**config.mk**
```make
export PLATFORM = ihp-sg13g2
export DESIGN_NAME = bank_router
export DESIGN_NICKNAME = d
export VERILOG_FILES = /design/src/rtl/bank_router_pkg.sv /design/src/rtl/router_fifo.sv /design/src/rtl/bank_router.sv
export SDC_FILE = /design/constraint.sdc
export NUM_CORES = 1
export LEC_CHECK = 0
export BUFFER_PORTS_ARGS = -buffer_cell sg13g2_buf_2
export CORE_ASPECT_RATIO = 0.7
export CORE_MARGIN = 20
export CORE_UTILIZATION = 50
export CTS_CLUSTER_DIAMETER = 150
export CTS_CLUSTER_SIZE = 5
export DETAILED_ROUTE_END_ITERATION = 10
export HOLD_SLACK_MARGIN = 0.08
export PLACE_DENSITY = 0.7
export SETUP_SLACK_MARGIN = 0.02
export SYNTH_ARGS = -nofsm -noshare
export SYNTH_HDL_FRONTEND = slang
export SYNTH_SLANG_ARGS = --single-unit
```
**constraint.sdc**
```tcl
create_clock -name clk -period 2.1 [get_ports clk]
set_input_delay 0.21 -clock clk [delete_from_list [all_inputs] [get_ports clk]]
set_output_delay 0.21 -clock clk [all_outputs]
set_load 0.01 [all_outputs]
```
**src/rtl/bank_router_pkg.sv**
```systemverilog
// Shared packet types and default sizing for the bank crossbar router.
package bank_router_pkg;

  localparam int NUM_BANKS         = 4;
  localparam int ROUTER_FIFO_DEPTH = 4;
  localparam int BANK_IDX_W        = $clog2(NUM_BANKS);

  localparam int COORD_W = 4;
  localparam int DATA_W  = 16;

  typedef struct packed {
    logic [COORD_W-1:0] x;
    logic [COORD_W-1:0] y;
    logic [COORD_W-1:0] z;
  } addr_t;

  typedef struct packed {
    addr_t             addr;
    logic [DATA_W-1:0] data;
  } pkt_t;

  // Owning bank of a packet: the low bits of the x coordinate; y and z are bank-internal.
  function automatic logic [BANK_IDX_W-1:0] bank_of(pkt_t p);
    return p.addr.x[BANK_IDX_W-1:0];
  endfunction

endpackage

```
**src/rtl/router_fifo.sv**
```systemverilog
// Single-clock synchronous FIFO of packets; one per router input port.
module router_fifo
  import bank_router_pkg::*;
#(
  parameter int  DEPTH = ROUTER_FIFO_DEPTH,
  localparam int PTR_W = $clog2(DEPTH),
  localparam int CNT_W = PTR_W + 1
) (
  input  logic             clk,
  input  logic             rst,
  input  logic             push_i,
  input  pkt_t             pkt_i,
  output logic             full_o,
  input  logic             pop_i,
  output logic             empty_o,
  output pkt_t             head_o,
  output logic [CNT_W-1:0] count_o
);

  pkt_t             mem_q [DEPTH];
  logic [PTR_W-1:0] wr_q, wr_d, rd_q, rd_d;
  logic [CNT_W-1:0] cnt_q, cnt_d;
  logic             do_push, do_pop;

  assign full_o  = (cnt_q == CNT_W'(DEPTH));
  assign empty_o = (cnt_q == '0);
  assign count_o = cnt_q;
  assign head_o  = mem_q[rd_q];
  assign do_push = push_i && !full_o;
  assign do_pop  = pop_i && !empty_o;

  // Pointer and occupancy next-state; pointers wrap naturally since DEPTH is a power of two.
  always_comb begin
    wr_d  = wr_q + PTR_W'(do_push);
    rd_d  = rd_q + PTR_W'(do_pop);
    cnt_d = cnt_q + CNT_W'(do_push) - CNT_W'(do_pop);
  end

  // Pointer and count registers.
  always_ff @(posedge clk) begin
    // NOTE: non-blocking assignments here so every register samples pre-edge values.
    if (rst) begin
      wr_q  <= '0;
      rd_q  <= '0;
      cnt_q <= '0;
    end else begin
      wr_q  <= wr_d;
      rd_q  <= rd_d;
      cnt_q <= cnt_d;
    end
  end

  // Storage write.
  always_ff @(posedge clk) begin
    // NOTE: storage has no reset; the count gates every read, so stale entries are never seen.
    if (do_push) mem_q[wr_q] <= pkt_i;
  end

endmodule

```
**src/rtl/bank_router.sv**
```systemverilog
// Crossbar between banks: per-input FIFOs, per-output round-robin arbiter and registered slot.
module bank_router
  import bank_router_pkg::*;
#(
  parameter int  NUM_BANKS  = bank_router_pkg::NUM_BANKS,
  parameter int  FIFO_DEPTH = ROUTER_FIFO_DEPTH,
  localparam int BANK_IDX_W = $clog2(NUM_BANKS)
) (
  input  logic                 clk,
  input  logic                 rst,
  input  logic [NUM_BANKS-1:0] bank_valid_in,
  output logic [NUM_BANKS-1:0] bank_ready_in,
  input  pkt_t                 bank_in_pkt    [NUM_BANKS],
  output logic [NUM_BANKS-1:0] bank_valid_out,
  input  logic [NUM_BANKS-1:0] bank_ready_out,
  output pkt_t                 bank_out_pkt   [NUM_BANKS],
  output logic                 idle,
  output logic                 err_bad_dest
);

  localparam int CNT_W = $clog2(FIFO_DEPTH) + 1;

  logic [NUM_BANKS-1:0]  fifo_full, fifo_empty, fifo_push, fifo_pop, fifo_busy, bad_head;
  pkt_t                  fifo_head [NUM_BANKS];
  logic [CNT_W-1:0]      fifo_cnt  [NUM_BANKS];
  logic [BANK_IDX_W-1:0] head_dest [NUM_BANKS];

  logic [NUM_BANKS-1:0]  valid_q, valid_d;
  pkt_t                  pkt_q [NUM_BANKS];
  pkt_t                  pkt_d [NUM_BANKS];
  logic [BANK_IDX_W-1:0] rr_q  [NUM_BANKS];
  logic [BANK_IDX_W-1:0] rr_d  [NUM_BANKS];
  logic                  err_q, err_d;

  // Ready comes from the registered count only, never from any valid.
  assign bank_ready_in = ~fifo_full;
  assign fifo_push     = bank_valid_in & bank_ready_in;

  for (genvar i = 0; i < NUM_BANKS; i++) begin : g_in
    router_fifo #(.DEPTH(FIFO_DEPTH)) u_fifo (
      .clk     (clk),
      .rst     (rst),
      .push_i  (fifo_push[i]),
      .pkt_i   (bank_in_pkt[i]),
      .full_o  (fifo_full[i]),
      .pop_i   (fifo_pop[i]),
      .empty_o (fifo_empty[i]),
      .head_o  (fifo_head[i]),
      .count_o (fifo_cnt[i])
    );
    assign head_dest[i] = fifo_head[i].addr.x[BANK_IDX_W-1:0];
    assign bad_head[i]  = !fifo_empty[i] && (int'(head_dest[i]) >= NUM_BANKS);
    assign fifo_busy[i] = (fifo_cnt[i] != '0);
  end

  // Per-output round-robin grant, slot load and head dequeue; bad heads are dropped.
  always_comb begin
    logic                  found;
    logic [BANK_IDX_W-1:0] win, cand;
    // NOTE: every variable gets a value before any branch, so no latch is inferred.
    found    = 1'b0;
    win      = '0;
    cand     = '0;
    fifo_pop = bad_head;
    err_d    = err_q || (|bad_head);
    for (int o = 0; o < NUM_BANKS; o++) begin
      found = 1'b0;
      win   = rr_q[o];
      for (int k = 1; k <= NUM_BANKS; k++) begin
        cand = BANK_IDX_W'((int'(rr_q[o]) + k) % NUM_BANKS);
        if (!found && !fifo_empty[cand] && head_dest[cand] == BANK_IDX_W'(o)) begin
          found = 1'b1;
          win   = cand;
        end
      end
      valid_d[o] = valid_q[o] && !bank_ready_out[o];
      pkt_d[o]   = pkt_q[o];
      rr_d[o]    = rr_q[o];
      if ((!valid_q[o] || bank_ready_out[o]) && found) begin
        valid_d[o]    = 1'b1;
        pkt_d[o]      = fifo_head[win];
        rr_d[o]       = win;
        fifo_pop[win] = 1'b1;
      end
    end
  end

  // Output slots, round-robin pointers and sticky error.
  always_ff @(posedge clk) begin
    if (rst) begin
      valid_q <= '0;
      err_q   <= 1'b0;
      for (int o = 0; o < NUM_BANKS; o++) begin
        pkt_q[o] <= '0;
        rr_q[o]  <= BANK_IDX_W'(NUM_BANKS - 1);
      end
    end else begin
      valid_q <= valid_d;
      pkt_q   <= pkt_d;
      rr_q    <= rr_d;
      err_q   <= err_d;
    end
  end

  assign bank_valid_out = valid_q;
  assign bank_out_pkt   = pkt_q;
  assign err_bad_dest   = err_q;
  assign idle           = !(|fifo_busy) && !(|valid_q);

endmodule

```
## Word-level counts from Yosys, hierarchy flattened

Memories as Yosys holds them, arrays and structs flattened. A register that Yosys moved wholly into a read port is not among the register bits.
Index checks and enable logic that the tools add are counted.

| storage, ports and cells | value |
|---|---|
| register bits after elaboration | 152 |
| latch bits | 0 |
| memory bits (writable) | 448 |
| memory bits (read-only) | 0 |
| bits of input ports | 122 |
| output and inout port bits | 122 |
| logic and storage cells | 419 |
| memories | 4 |

| cells by class | value |
|---|---|
| $add $sub $neg | 32 |
| $mul | 0 |
| divide/modulo/power cells | 0 |
| $lt $le $gt $ge | 44 |
| equality and inequality tests | 16 |
| shifts and indexed selects | 0 |
| muxes and demuxes | 152 |
| bitwise gates (word level) | 25 |
| reduce and logical (&&, ||, !) cells | 113 |

Memories:

| memory | words | bits a word | read ports | clocked after memory_dff | write ports | RTL line | source |
|---|---|---|---|---|---|---|---|
| g_in[0].u_fifo.mem_q | 4 | 28 | 1 | 1 | 1 | router_fifo.sv:20 | `pkt_t mem_q [DEPTH];` |
| g_in[1].u_fifo.mem_q | 4 | 28 | 1 | 1 | 1 | router_fifo.sv:20 |  |
| g_in[2].u_fifo.mem_q | 4 | 28 | 1 | 1 | 1 | router_fifo.sv:20 |  |
| g_in[3].u_fifo.mem_q | 4 | 28 | 1 | 1 | 1 | router_fifo.sv:20 |  |

Operator list:

| cell | number |
|---|---|
| binary-select mux 28 bit (select 2 bit) | 4 |
| 2-to-1 mux 28 bit | 8 |
| 2-to-1 mux 2 bit | 52 |
| binary-select mux 2 bit (select 2 bit) | 16 |
| >= comparator 3 bit, second input constant | 20 |
| < comparator 2 x 3 -> 1 bit, second input constant | 20 |
| inverter 2 -> 3 bit | 20 |
| logical AND 1 bit | 49 |
| 2-to-1 mux 1 bit | 48 |
| zero test 1 bit | 46 |
| binary-select mux 1 bit (select 2 bit) | 16 |
| adder 2 x 1 -> 2 bit | 8 |
| adder 2 x 1 -> 2 bit, second input constant | 8 |
| adder 2 bit, second input constant | 8 |
| equality test 2 bit, second input constant | 8 |
| 2-to-1 mux 4 bit | 4 |
| adder 3 x 1 -> 3 bit | 4 |
| equality test 3 bit, second input constant | 4 |
| zero test 3 bit | 4 |
| bitwise OR 4 bit | 3 |
| nonzero test 3 bit | 4 |
| subtractor 3 x 1 -> 3 bit | 4 |
| demux 1 bit (select 2 bit) | 4 |
| equality test 2 x 1 -> 1 bit, second input constant | 4 |
| 6 further kinds | 16 |

## Logic depth before layout (Yosys ltp)

Gate-level depths: netlist of run 1.

| logic depth | value |
|---|---|
| depth in word-level cells | 34 |
| gate-level depth with buffers | 17 |
| depth with buffers taken out | 10 |

## Cells and area by module

Synthesis of run 1 repeated with hierarchy kept, for this count alone.

| second synthesis, totals | value |
|---|---|
| cells, all modules | 2,762 |
| area, all modules | 59,282.7 µm² |

Modules (own cells, without submodules):

| module | instances | cells each | area each (µm²) | seq. area each (µm²) |
|---|---|---|---|---|
| router_fifo at g_in[0].u_fifo ... | 3 | 327 | 9,892.1 | 5,829.7 |
| bank_router | 1 | 1,452 | 19,694.3 | 6,074.6 |
| router_fifo at g_in[3].u_fifo | 1 | 329 | 9,912.1 | 5,829.7 |

## Worst setup path before layout of run 1

No wires, ideal clock.

| path | value |
|---|---|
| path kind | flip-flop to flip-flop |
| from | register, netlist name g_in[1].u_fifo.rd_q[1] |
| to | register g_in[3].u_fifo.cnt_q[2] |
| setup time | 0.120 ns |
| data arrival time | 1.805 ns |
| required time | 1.980 ns |
| path slack | 0.175 ns |
| cell stages (with the launch flop) | 15 |
| path buffers | 4 |
| period minus slack after synthesis | 1.925 ns |
| path through | dfrbpq_1 -> buf_16 -> mux2_2 -> or4_1 -> buf_2 -> and2_1 -> a21o_1 -> a21o_1 -> buf_4 -> and3_1 -> nor4_2 -> buf_8 -> mux2_1 -> mux2_1 -> nor2_2 |

RTL lines:

| item | RTL line | source |
|---|---|---|
| to (signal assigned) | router_fifo.sv:49 | `cnt_q <= cnt_d;` |
| to (decl) | router_fifo.sv:22 | `logic [CNT_W-1:0] cnt_q, cnt_d;` |

==> results_dict.tcl, run 1 <==
set metrics [dict create \
    result_of_the_run "complete, but fails checks" \
    violations_in_the_final_reports "max-fanout violations, negative setup slack" \
    maxClockFrequency_mhz 459.8 \
    clkTransAtPathRegs_ns 0.02 \
    fin_area_sq_um 72000 \
    path_delay_family "simple AND/OR/NAND/NOR gates" \
    synthCells 2164 \
    antenna_found_initial 0 \
    utilization 0.6738 \
    critPathMaxStageDelay_ns 0.32 \
    crit_type "flip-flop to flip-flop" \
    tritoncts "done" \
    crit_cells 14 \
    synth_compound_area_frac 0.03444 \
    timing.reg2reg.worst_path_depth 14 \
    synth_area_sq_um 54090 \
    chipWidth_um 433.1 \
    highest-signal-layer "Metal5" \
    cts_buffer_depth 4 \
    critical_path_peak_fanout 4 \
    cts_inserted_buffers 169 \
    finish.net_count 3556 \
    post_synth_xor_area_fraction 0.004294 \
    core_area_sq_um 106900 \
    initial_utilization 0.5062 \
    p_leak_uw 2.852 \
    n_tap_cell 0 \
    dpl-instance-area_sq_um 61250 \
    multiplexer_share_of_the_synthesized_area 0.3047 \
    cpMaxStageDelayCell "sg13g2_a221oi_1" \
    synth_simple_gate_area_frac 0.06913 \
    worst_path_most_repeated_cell "sg13g2_buf_2" \
    ys_ff_latch 600 \
    ant_nets 0 \
    synth_largest_area_cell "sg13g2_dfrbpq_1" \
    hold_viol_final 0 \
    metal3_length_um 56100 \
    global_route.overflow_total 0 \
    placement.io_buffers 242 \
    max_slew.worst_pin.slew_ns 0.4890 \
    synth_top_area_frac 0.5434 \
    route.final.wire_length_um 126500 \
    drt-wirelength-per-cell_um 36.78 \
    clk_latency_ns 0.39 \
    gp_congestion 0.5530 \
    design.die.area_sq_um 136500 \
    cellPowerDensity_nw_per_um2 831.1 \
    cap_viol_max_count 0 \
    holdCritPathClass "primary input to flip-flop" \
    antenna-diode-count 0 \
    drt_pre_antenna_iters 5 \
    synth_cell_types 41 \
    maxSlewViolCount 0 \
    setup-violations-final 15 \
    wirelength_metal2_um 65250 \
    skew_ns 0.009183 \
    area_growth_syn_to_layout_pct 33.11 \
    synth_area_per_cell_sq_um 25.00 \
    cp.arrival_ns 2.43 \
    max_fanout_violation_count 1 \
    fp.dieH_um 315.2 \
    crit_chain "buf_2 > mux2_2 > or4_1 > a221oi_1 > o21ai_1 > nand3_1 > buf_2 > and3_1 > nor4_2 > buf_8 > buf_2 > o21ai_1 > nor2b_1 > nor4_2" \
    hold-path-cell-count 3 \
    grt_pass1_vias 22500 \
    cp-end-kind "flip-flop" \
    synth.area.top_cells "sg13g2_dfrbpq_1 54%, sg13g2_mux2_1 16%, sg13g2_mux4_1 14%, sg13g2_nand2_1 2.6%, sg13g2_a21oi_1 2.4%" \
    grt_max_degree 17 \
    combinational_family_with_the_most_area_after_synthesis "multiplexers" \
    globalRouteTotalUtil 0.1173 \
    wl_metal4_um 5051 \
    dp_hpwl_um 97650 \
    detail_route.drc_violations 0 \
    global_route_wire_length_before_repair_um 183200 \
    number_of_sinks_handled_by_clock_tree_synthesis 600 \
    cp.required_ns 2.35 \
    final_cell_mix "600 x sg13g2_tiehi, 594 x sg13g2_dfrbpq_1, 463 x sg13g2_mux2_1" \
    period_minus_slack_ns 2.175 \
    slew-limit-headroom 0.8050 \
    final_min_period_over_clock_period 1.036 \
    drt-initial-drc-count 1163 \
    ir_worst_vdd_mv 24.35 \
    postLayoutSetupSlackWorst_ns -0.07507 \
    layout-drive-gt1-share 0.1791 \
    fillers 4492 \
    design.portCount 244 \
    via_count 21240 \
    std_cell_rows 72 \
    grt_setup_unrepaired "true" \
    post_drt_via_cell_ratio 6.174 \
    synth_warnings 1 \
    crit_path_start_kind "flip-flop" \
    master_cell_of_the_clock_root_buffer "sg13g2_buf_16" \
    layout.cells.most_common "sg13g2_tiehi" \
    ys.flop_type "sg13g2_dfrbpq_1" \
    critical_path.n_buffers_inverters 4 \
    cts_max_level 5 \
    seq_area_frac_synth 0.5434 \
    worst_hold_slack_ns 0.1380 \
]
[power by group]
group | total, uW | switching (uW) | internal, uW
Combinational | 20300 | 9490 | 10800
Clock | 16800 | 4590 | 12200
Sequential | 22700 | 1640 | 21100
[path summary, 6_finish.rpt]
kind                                        startpoint                   endpoint  slack [ns]
worst max-delay path            g_in[3].u_fifo.rd_q[1]  g_in[1].u_fifo.count_o[2]       -0.08
worst min-delay path                 bank_ready_out[0]          bank_valid_out[0]        0.14
worst max register to register  g_in[3].u_fifo.rd_q[1]  g_in[1].u_fifo.count_o[2]       -0.08
worst min register to register       bank_out_pkt[108]          bank_out_pkt[108]        0.27
[what timing repair did]
item | in CTS | in global routing
endpoints found under the hold margin | 452 | 1
gates resized for setup | 19 | 76
setup endpoints to repair | 104 | 109
pin swaps | 22 | 33
hold buffers | 113 | 1
setup buffers | 15 | 35
[worst min-delay path, cell delays in order]
cell and delay (ns):
sg13g2_buf_2 0.05, sg13g2_nand2b_1 0.13, sg13g2_a21oi_1 0.09
[metrics by stage]
stage	cells	TNS, ns	setup slack (ns)	power, uW
after floorplan	2763	0	0.1750	35800
after global placement	3100	-3.910	-0.2034	41120
after detailed placement	3100	-6.039	-0.2279	41610
after CTS	3405	0	0.02097	58910
after global routing	3440	-2.092	-0.1756	61800
final	3440	-0.5010	-0.07507	59840
[Yosys cell counts (6+ instances only)]
library cell	instances
sg13g2_nor2_1	69
sg13g2_buf_1	133
sg13g2_nand4_1	16
sg13g2_and2_1	27
sg13g2_or2_1	6
sg13g2_xnor2_1	12
sg13g2_a22oi_1	7
sg13g2_nand2b_1	17
sg13g2_buf_2	34
sg13g2_nand3b_1	12
sg13g2_mux2_1	468
sg13g2_buf_8	18
sg13g2_o21ai_1	15
sg13g2_nand2_1	192
sg13g2_a221oi_1	15
sg13g2_a21oi_1	141
sg13g2_mux2_2	9
sg13g2_nor2b_1	31
sg13g2_and3_1	10
sg13g2_inv_1	22
sg13g2_dfrbpq_1	600
sg13g2_a21o_1	11
sg13g2_nand3_1	13
sg13g2_nor3_1	7
sg13g2_buf_4	31
sg13g2_mux4_1	205
[final cells by class]
class	count	area [sq um]	area share
repair buffers	718	7628	0.1059
flip-flops and latches	600	29400	0.4084
tie cells	601	4362	0.06058
multi-input cells	1321	22450	0.3118
clock buffers	177	8029	0.1115
inverters	23	128.8	0.001789
[logic make-up (layout without fill, tap and decap cells)]
group	Yosys count	after routing
simple gates	433	433
other cells	2	601
flops	600	600
buf+inv	241	918
mux	682	682
xor+xnor	16	16
compound gates	190	190
[per-layer routing]
layer	vias up	track usage
Metal5	-	0
Metal4	15	0.007869
Metal1	10550	-
Metal3	610	0.1907
Metal2	10060	0.2810
[registers in the layout (all words and copies together) (netlist names)]
signal	flops
g_in.u_fifo.mem_q	448
rr_q	8
bank_valid_out	4
bank_out_pkt	112
g_in.u_fifo.count_o	12
g_in.u_fifo.rd_q	8
g_in.u_fifo.wr_q	8
Note: power is estimated with default switching activity, not from simulation.
==> inputs of run 2 (changes only) <==
==> constraint.sdc (replaced) <==
create_clock -name clk -period 2.34 [get_ports clk]
set_input_delay 0.234 -clock clk [delete_from_list [all_inputs] [get_ports clk]]
set_output_delay 0.234 -clock clk [all_outputs]
set_load 0.01 [all_outputs]
==> results_dict.tcl, run 2 (same netlist as run 1, synthesis figures left out) <==
set metrics [dict create \
    antenna-diode-count 0 \
    placement.setup.worst_slack_ns 0.03116 \
    route.final.wire_length_um 122800 \
    cap_viol_max_count 0 \
    placement.io_buffers 242 \
    layout-drive-gt1-share 0.1487 \
    setup-violations-final 0 \
    clock_share_of_power 0.291 \
    cp-end-kind "flip-flop" \
    r2r_end "g_in[3].u_fifo.count_o[2]" \
    std_cell_rows 72 \
    detail_route.drc_violations 0 \
    grt_setup_unrepaired "false" \
    timing.reg2reg.worst_path_depth 11 \
    globalRouteTotalUtil 0.1149 \
    path_delay_family "simple AND/OR/NAND/NOR gates" \
    max_fanout_violation_count 1 \
    crit_path_start_kind "flip-flop" \
    max_slew.worst_pin.slew_ns 0.5373 \
    result_of_the_run "complete, but fails checks" \
    clk_latency_ns 0.39 \
    cellPowerDensity_nw_per_um2 738.8 \
    final_cell_mix "600 x sg13g2_dfrbpq_1, 600 x sg13g2_tiehi, 468 x sg13g2_mux2_1" \
    grt_pass1_vias 21910 \
    design.portCount 244 \
    global_route.overflow_total 0 \
    total_neg_setup_slack_ns 0 \
    tritoncts "done" \
    largest_register "g_in.u_fifo.mem_q" \
    maxSlewViolCount 0 \
    final_min_period_over_clock_period 0.9705 \
    area_growth_syn_to_layout_pct 29.82 \
    via_count 20590 \
    global_route_wire_length_before_repair_um 178900 \
    drt_pre_antenna_iters 5 \
    ir_worst_vdd_mv 17.23 \
    power.combinational.fraction 0.315 \
    largest_register_ffs 448 \
    internal-power_uw 38310 \
    cts_buffer_depth 4 \
    crit_cells 11 \
    postLayoutSetupSlackWorst_ns 0.06902 \
    ant_nets 0 \
    p_switching_uw 13570 \
    post_drt_via_cell_ratio 6.209 \
    critical_path_peak_fanout 6 \
    skew_ns 0.01034 \
    footprint_of_the_multi_input_gates_sq_um 22320 \
    p_leak_uw 2.921 \
    p_sw_frac 0.2616 \
    finish.net_count 3432 \
    fillers 4617 \
    total_power_uw 51880 \
    timing.hold.worst_endpoint "g_in[2].u_fifo.count_o[2]" \
    dp_hpwl_um 96210 \
    crit_chain "mux2_1 > nor2_1 > a221oi_1 > o21ai_1 > nand3_1 > buf_2 > and3_1 > nor4_2 > mux2_1 > mux2_1 > nor2_2" \
    slew-limit-headroom 0.7857 \
    antenna_found_initial 0 \
    sequential_cell_area_sq_um 29390 \
    sequentialPowerShare 0.394 \
    worst_path_most_repeated_cell "sg13g2_mux2_1" \
    chipWidth_um 433.1 \
    grt_max_degree 17 \
    hold_viol_final 0 \
    violations_in_the_final_reports "max-fanout violations" \
    drt-wirelength-per-cell_um 37.05 \
    design.die.area_sq_um 136500 \
    critical_path.n_buffers_inverters 1 \
    cts_max_level 5 \
    cp.arrival_ns 2.53 \
    clkTransAtPathRegs_ns 0.02 \
    n_tap_cell 0 \
    initial_utilization 0.5062 \
    number_of_sinks_handled_by_clock_tree_synthesis 600 \
    critical_path.reg2reg.startpoint "g_in[0].u_fifo.rd_q[1]" \
    gp_congestion 0.5471 \
    hold_path.startpoint "bank_valid_in[2]" \
    crit_type "flip-flop to flip-flop" \
    cp.required_ns 2.60 \
    period_minus_slack_ns 2.271 \
    hold-path-cell-count 5 \
    drt-initial-drc-count 1083 \
    critPathMaxStageDelay_ns 0.37 \
    master_cell_of_the_clock_root_buffer "sg13g2_buf_16" \
    fp.dieH_um 315.2 \
    cpMaxStageDelayCell "sg13g2_nor4_2" \
    ff2ff_setup_slack_ns 0.07 \
    maxClockFrequency_mhz 440.3 \
    holdCritPathClass "primary input to flip-flop" \
    core_area_sq_um 106900 \
    cts_inserted_buffers 169 \
]
[run 2: cell type report]
class | count | area share
Multi-Input combinational cell | 1321 | 0.3179
Tie cell | 601 | 0.06211
Sequential cell | 600 | 0.4186
Clock buffer | 177 | 0.1143
Inverter | 23 | 0.001809
Timing Repair Buffer | 594 | 0.08526
[run 2: what timing repair did]
item | in CTS | in global routing
endpoints found under the setup margin | 0 | 48
endpoints found under the hold margin | 450 | 0
gates resized for setup | 0 | 7
setup buffers | 0 | 18
hold buffers | 114 | 0
[run 2: stage by stage]
step / utilization / cells / hold WS, ns / cell area, sq um
3_5_place_dp: 0.5625 / 3008 / 0.2652 / 60110
4_1_cts: 0.6551 / 3299 / 0.1130 / 70000
5_1_grt: 0.6571 / 3316 / 0.1190 / 70220
6_report: 0.6571 / 3316 / 0.1781 / 70220
3_3_place_gp: 0.5625 / 3008 / 0.2649 / 60110
2_1_floorplan: - / 2763 / 0.2811 / 58440
[run 2: power groups by stage]
stage / clock, uW / sequential [uW] / combinational [uW]
3_5_place_dp: 0 / 20500 / 15800
4_1_cts: 15100 / 20400 / 16100
3_3_place_gp: 0 / 20400 / 15600
6_report: 15100 / 20400 / 16300
2_1_floorplan: 0 / 19900 / 12300
5_1_grt: 15600 / 20700 / 17300
[run 2: per-layer routing]
layer | wire, um | track usage
Metal4 | 4412 | 0.005941
Metal5 | 397 | 0.0008872
Metal2 | 63140 | 0.2748
Metal3 | 54900 | 0.1876
[run 2: worst max-delay path by stage]
stage	end	start
after global placement	g_in[0].u_fifo.count_o[1]	g_in[1].u_fifo.rd_q[1]
after global routing	g_in[3].u_fifo.count_o[2]	g_in[1].u_fifo.rd_q[1]
after floorplan	g_in[3].u_fifo.count_o[2]	g_in[1].u_fifo.rd_q[1]
after detailed placement	bank_out_pkt[13]	g_in[1].u_fifo.rd_q[1]
final	g_in[3].u_fifo.count_o[2]	g_in[0].u_fifo.rd_q[1]
after CTS	g_in[0].u_fifo.count_o[1]	g_in[1].u_fifo.rd_q[1]
[run 2: worst min-delay path: stages]
cell and delay, ns:
sg13g2_buf_2 0.07, sg13g2_nand2_1 0.05, sg13g2_nor2_2 0.04, sg13g2_nor2_1 0.08, sg13g2_nor4_2 0.06
==> inputs of run 3 (changes only) <==
--- a/config.mk
+++ b/config.mk
@@ -14,6 +14,7 @@
 export DETAILED_ROUTE_END_ITERATION = 10
 export HOLD_SLACK_MARGIN = 0.08
 export PLACE_DENSITY = 0.7
+export RECOVER_POWER = 50
 export SETUP_SLACK_MARGIN = 0.02
 export SYNTH_ARGS = -nofsm -noshare
 export SYNTH_HDL_FRONTEND = slang
==> results_dict.tcl, run 3 (same netlist as run 1, synthesis figures left out) <==
set metrics [dict create \
    result_of_the_run "complete, but fails checks" \
    violations_in_the_final_reports "max-fanout violations" \
    global_route_wire_length_before_repair_um 178900 \
    cp.arrival_ns 2.52 \
    postLayoutSetupSlackWorst_ns 0.08089 \
    placement.setup.worst_slack_ns 0.03116 \
    crit_path_start_kind "flip-flop" \
    post_drt_via_cell_ratio 6.193 \
    slew-limit-headroom 0.7979 \
    master_cell_of_the_clock_root_buffer "sg13g2_buf_16" \
    route.final.wire_length_um 122700 \
    setup-violations-final 0 \
    cts_max_level 5 \
    max_fanout_violation_count 1 \
    cap_viol_max_count 0 \
    finish.net_count 3432 \
    ant_nets 0 \
    use_metal2 0.2748 \
    detail_route.drc_violations 0 \
    clk_latency_ns 0.39 \
    fp.dieH_um 315.2 \
    core_area_sq_um 106900 \
    worst_hold_slack_ns 0.1780 \
    initial_utilization 0.5062 \
    r2r_end "g_in[3].u_fifo.count_o[2]" \
    std_cell_rows 72 \
    grt_pass1_vias 21910 \
    global_route.peak_usage_layer "Metal2" \
    critical_path_peak_fanout 6 \
    startpoint "g_in[0].u_fifo.rd_q[1]" \
    design.die.area_sq_um 136500 \
    chipWidth_um 433.1 \
    max_slew.worst_pin.slew_ns 0.5067 \
    total_power_uw 51740 \
    total_neg_setup_slack_ns 0 \
    cts_buffer_depth 4 \
    critPathMaxStageDelay_ns 0.37 \
    globalRoutemetal3Util 0.1876 \
    cellPowerDensity_nw_per_um2 739.2 \
    timing.reg2reg.worst_path_depth 11 \
    final_min_period_over_clock_period 0.9654 \
    dp_hpwl_um 96210 \
    grt_setup_unrepaired "false" \
    maxClockFrequency_mhz 442.7 \
    ir_worst_vdd_mv 18.02 \
    grt_max_degree 17 \
    gp_congestion 0.5471 \
    final_cell_mix "600 x sg13g2_dfrbpq_1, 600 x sg13g2_tiehi, 468 x sg13g2_mux2_1" \
    via_count 20540 \
    crit_path_end "g_in[3].u_fifo.count_o[2]" \
    largest_register_ffs 448 \
    crit_chain "mux2_1 > nor2_1 > a221oi_1 > o21ai_1 > nand3_1 > buf_2 > and3_1 > nor4_2 > mux2_1 > mux2_1 > nor2_2" \
    ff2ff_setup_slack_ns 0.08 \
    layout.cells.non_filler 3316 \
    crit_cells 11 \
    drt-initial-drc-count 1149 \
    largest_register "g_in.u_fifo.mem_q" \
    hold_viol_final 0 \
    drt_pre_antenna_iters 5 \
    worst_path_most_repeated_cell "sg13g2_mux2_1" \
    path_delay_family "simple AND/OR/NAND/NOR gates" \
    cp-end-kind "flip-flop" \
    cts_inserted_buffers 169 \
    cp.required_ns 2.60 \
    skew_ns 0.008675 \
    globalRouteTotalUtil 0.1149 \
    layout-drive-gt1-share 0.1107 \
    tritoncts "done" \
    global_route.overflow_total 0 \
    critical_path.n_buffers_inverters 1 \
    antenna-diode-count 0 \
    drt-wirelength-per-cell_um 37.00 \
    antenna_found_initial 0 \
    design.portCount 244 \
    number_of_sinks_handled_by_clock_tree_synthesis 600 \
    use_metal4 0.005941 \
    holdCritPathClass "primary input to flip-flop" \
    critical_path.reg2reg.startpoint "g_in[0].u_fifo.rd_q[1]" \
    n_tap_cell 0 \
    p_leak_uw 2.919 \
    area_growth_syn_to_layout_pct 29.40 \
    placement.io_buffers 242 \
    crit_type "flip-flop to flip-flop" \
    period_minus_slack_ns 2.259 \
    maxSlewViolCount 0 \
    cpMaxStageDelayCell "sg13g2_nor4_2" \
    cell_count_after_placement 3008 \
    clkTransAtPathRegs_ns 0.02 \
]
==> run 3: cell types whose count changed in the layout (fill, tap and decap cells not counted) <==
cell	delta
sg13g2_buf_1	+126
sg13g2_buf_2	-126
==> run 3: worst min path at each step <==
stage,slack (ns),endpoint,start,cells past startpoint
finish,0.18,g_in[2].u_fifo.count_o[2],bank_valid_in[2],5
global placement,0.26,bank_out_pkt[108],bank_out_pkt[108],1
global route,0.12,g_in[2].u_fifo.count_o[2],bank_valid_in[2],5
CTS,0.11,g_in[2].u_fifo.count_o[2],bank_valid_in[2],5
floorplan,0.28,bank_out_pkt[108],bank_out_pkt[108],1
detailed placement,0.27,bank_out_pkt[108],bank_out_pkt[108],1
==> run 3: report_power, final <==
part / internal (uW) / total (uW) / switching [uW]
clock: 11000 / 15100 / 4150
sequential: 18900 / 20400 / 1510
combinational: 8330 / 16200 / 7880
==> run 3: tightest hold or removal path: stages <==
cell and delay, ns:
sg13g2_buf_2 0.07, sg13g2_nand2_1 0.05, sg13g2_nor2_2 0.04, sg13g2_nor2_1 0.08, sg13g2_nor4_2 0.06
==> run 3: what timing repair did <==
item / 4_1_cts / 5_1_grt
endpoints found under the hold margin: 450 / 0
setup buffers: 0 / 18
gates resized for setup: 0 / 7
endpoints found under the setup margin: 0 / 48
hold buffers: 114 / 0
==> run 3: layout make-up <==
class	count	area, sq um
Sequential cell	600	29390
Inverter	23	127.0
Tie cell	601	4362
Multi-Input combinational cell	1321	22320
Timing Repair Buffer	594	5759
Clock buffer	177	8029
Fill cell	4680	36870
==> run 3: metrics by stage <==
step	utilization	instance area (sq um)
after floorplan	-	58440
after global placement	0.5625	60110
after detailed placement	0.5625	60110
after CTS	0.6551	70000
after global routing	0.6550	69990
final	0.6550	69990
==> run 3: per-layer routing <==
layer / vias up / wire length, um / share of wire
Metal3: 545 / 54830 / 0.45
Metal5: - / 442 / 0.0036
Metal4: 36 / 4644 / 0.038
Metal2: 9644 / 62770 / 0.51
Metal1: 10310 / - / -
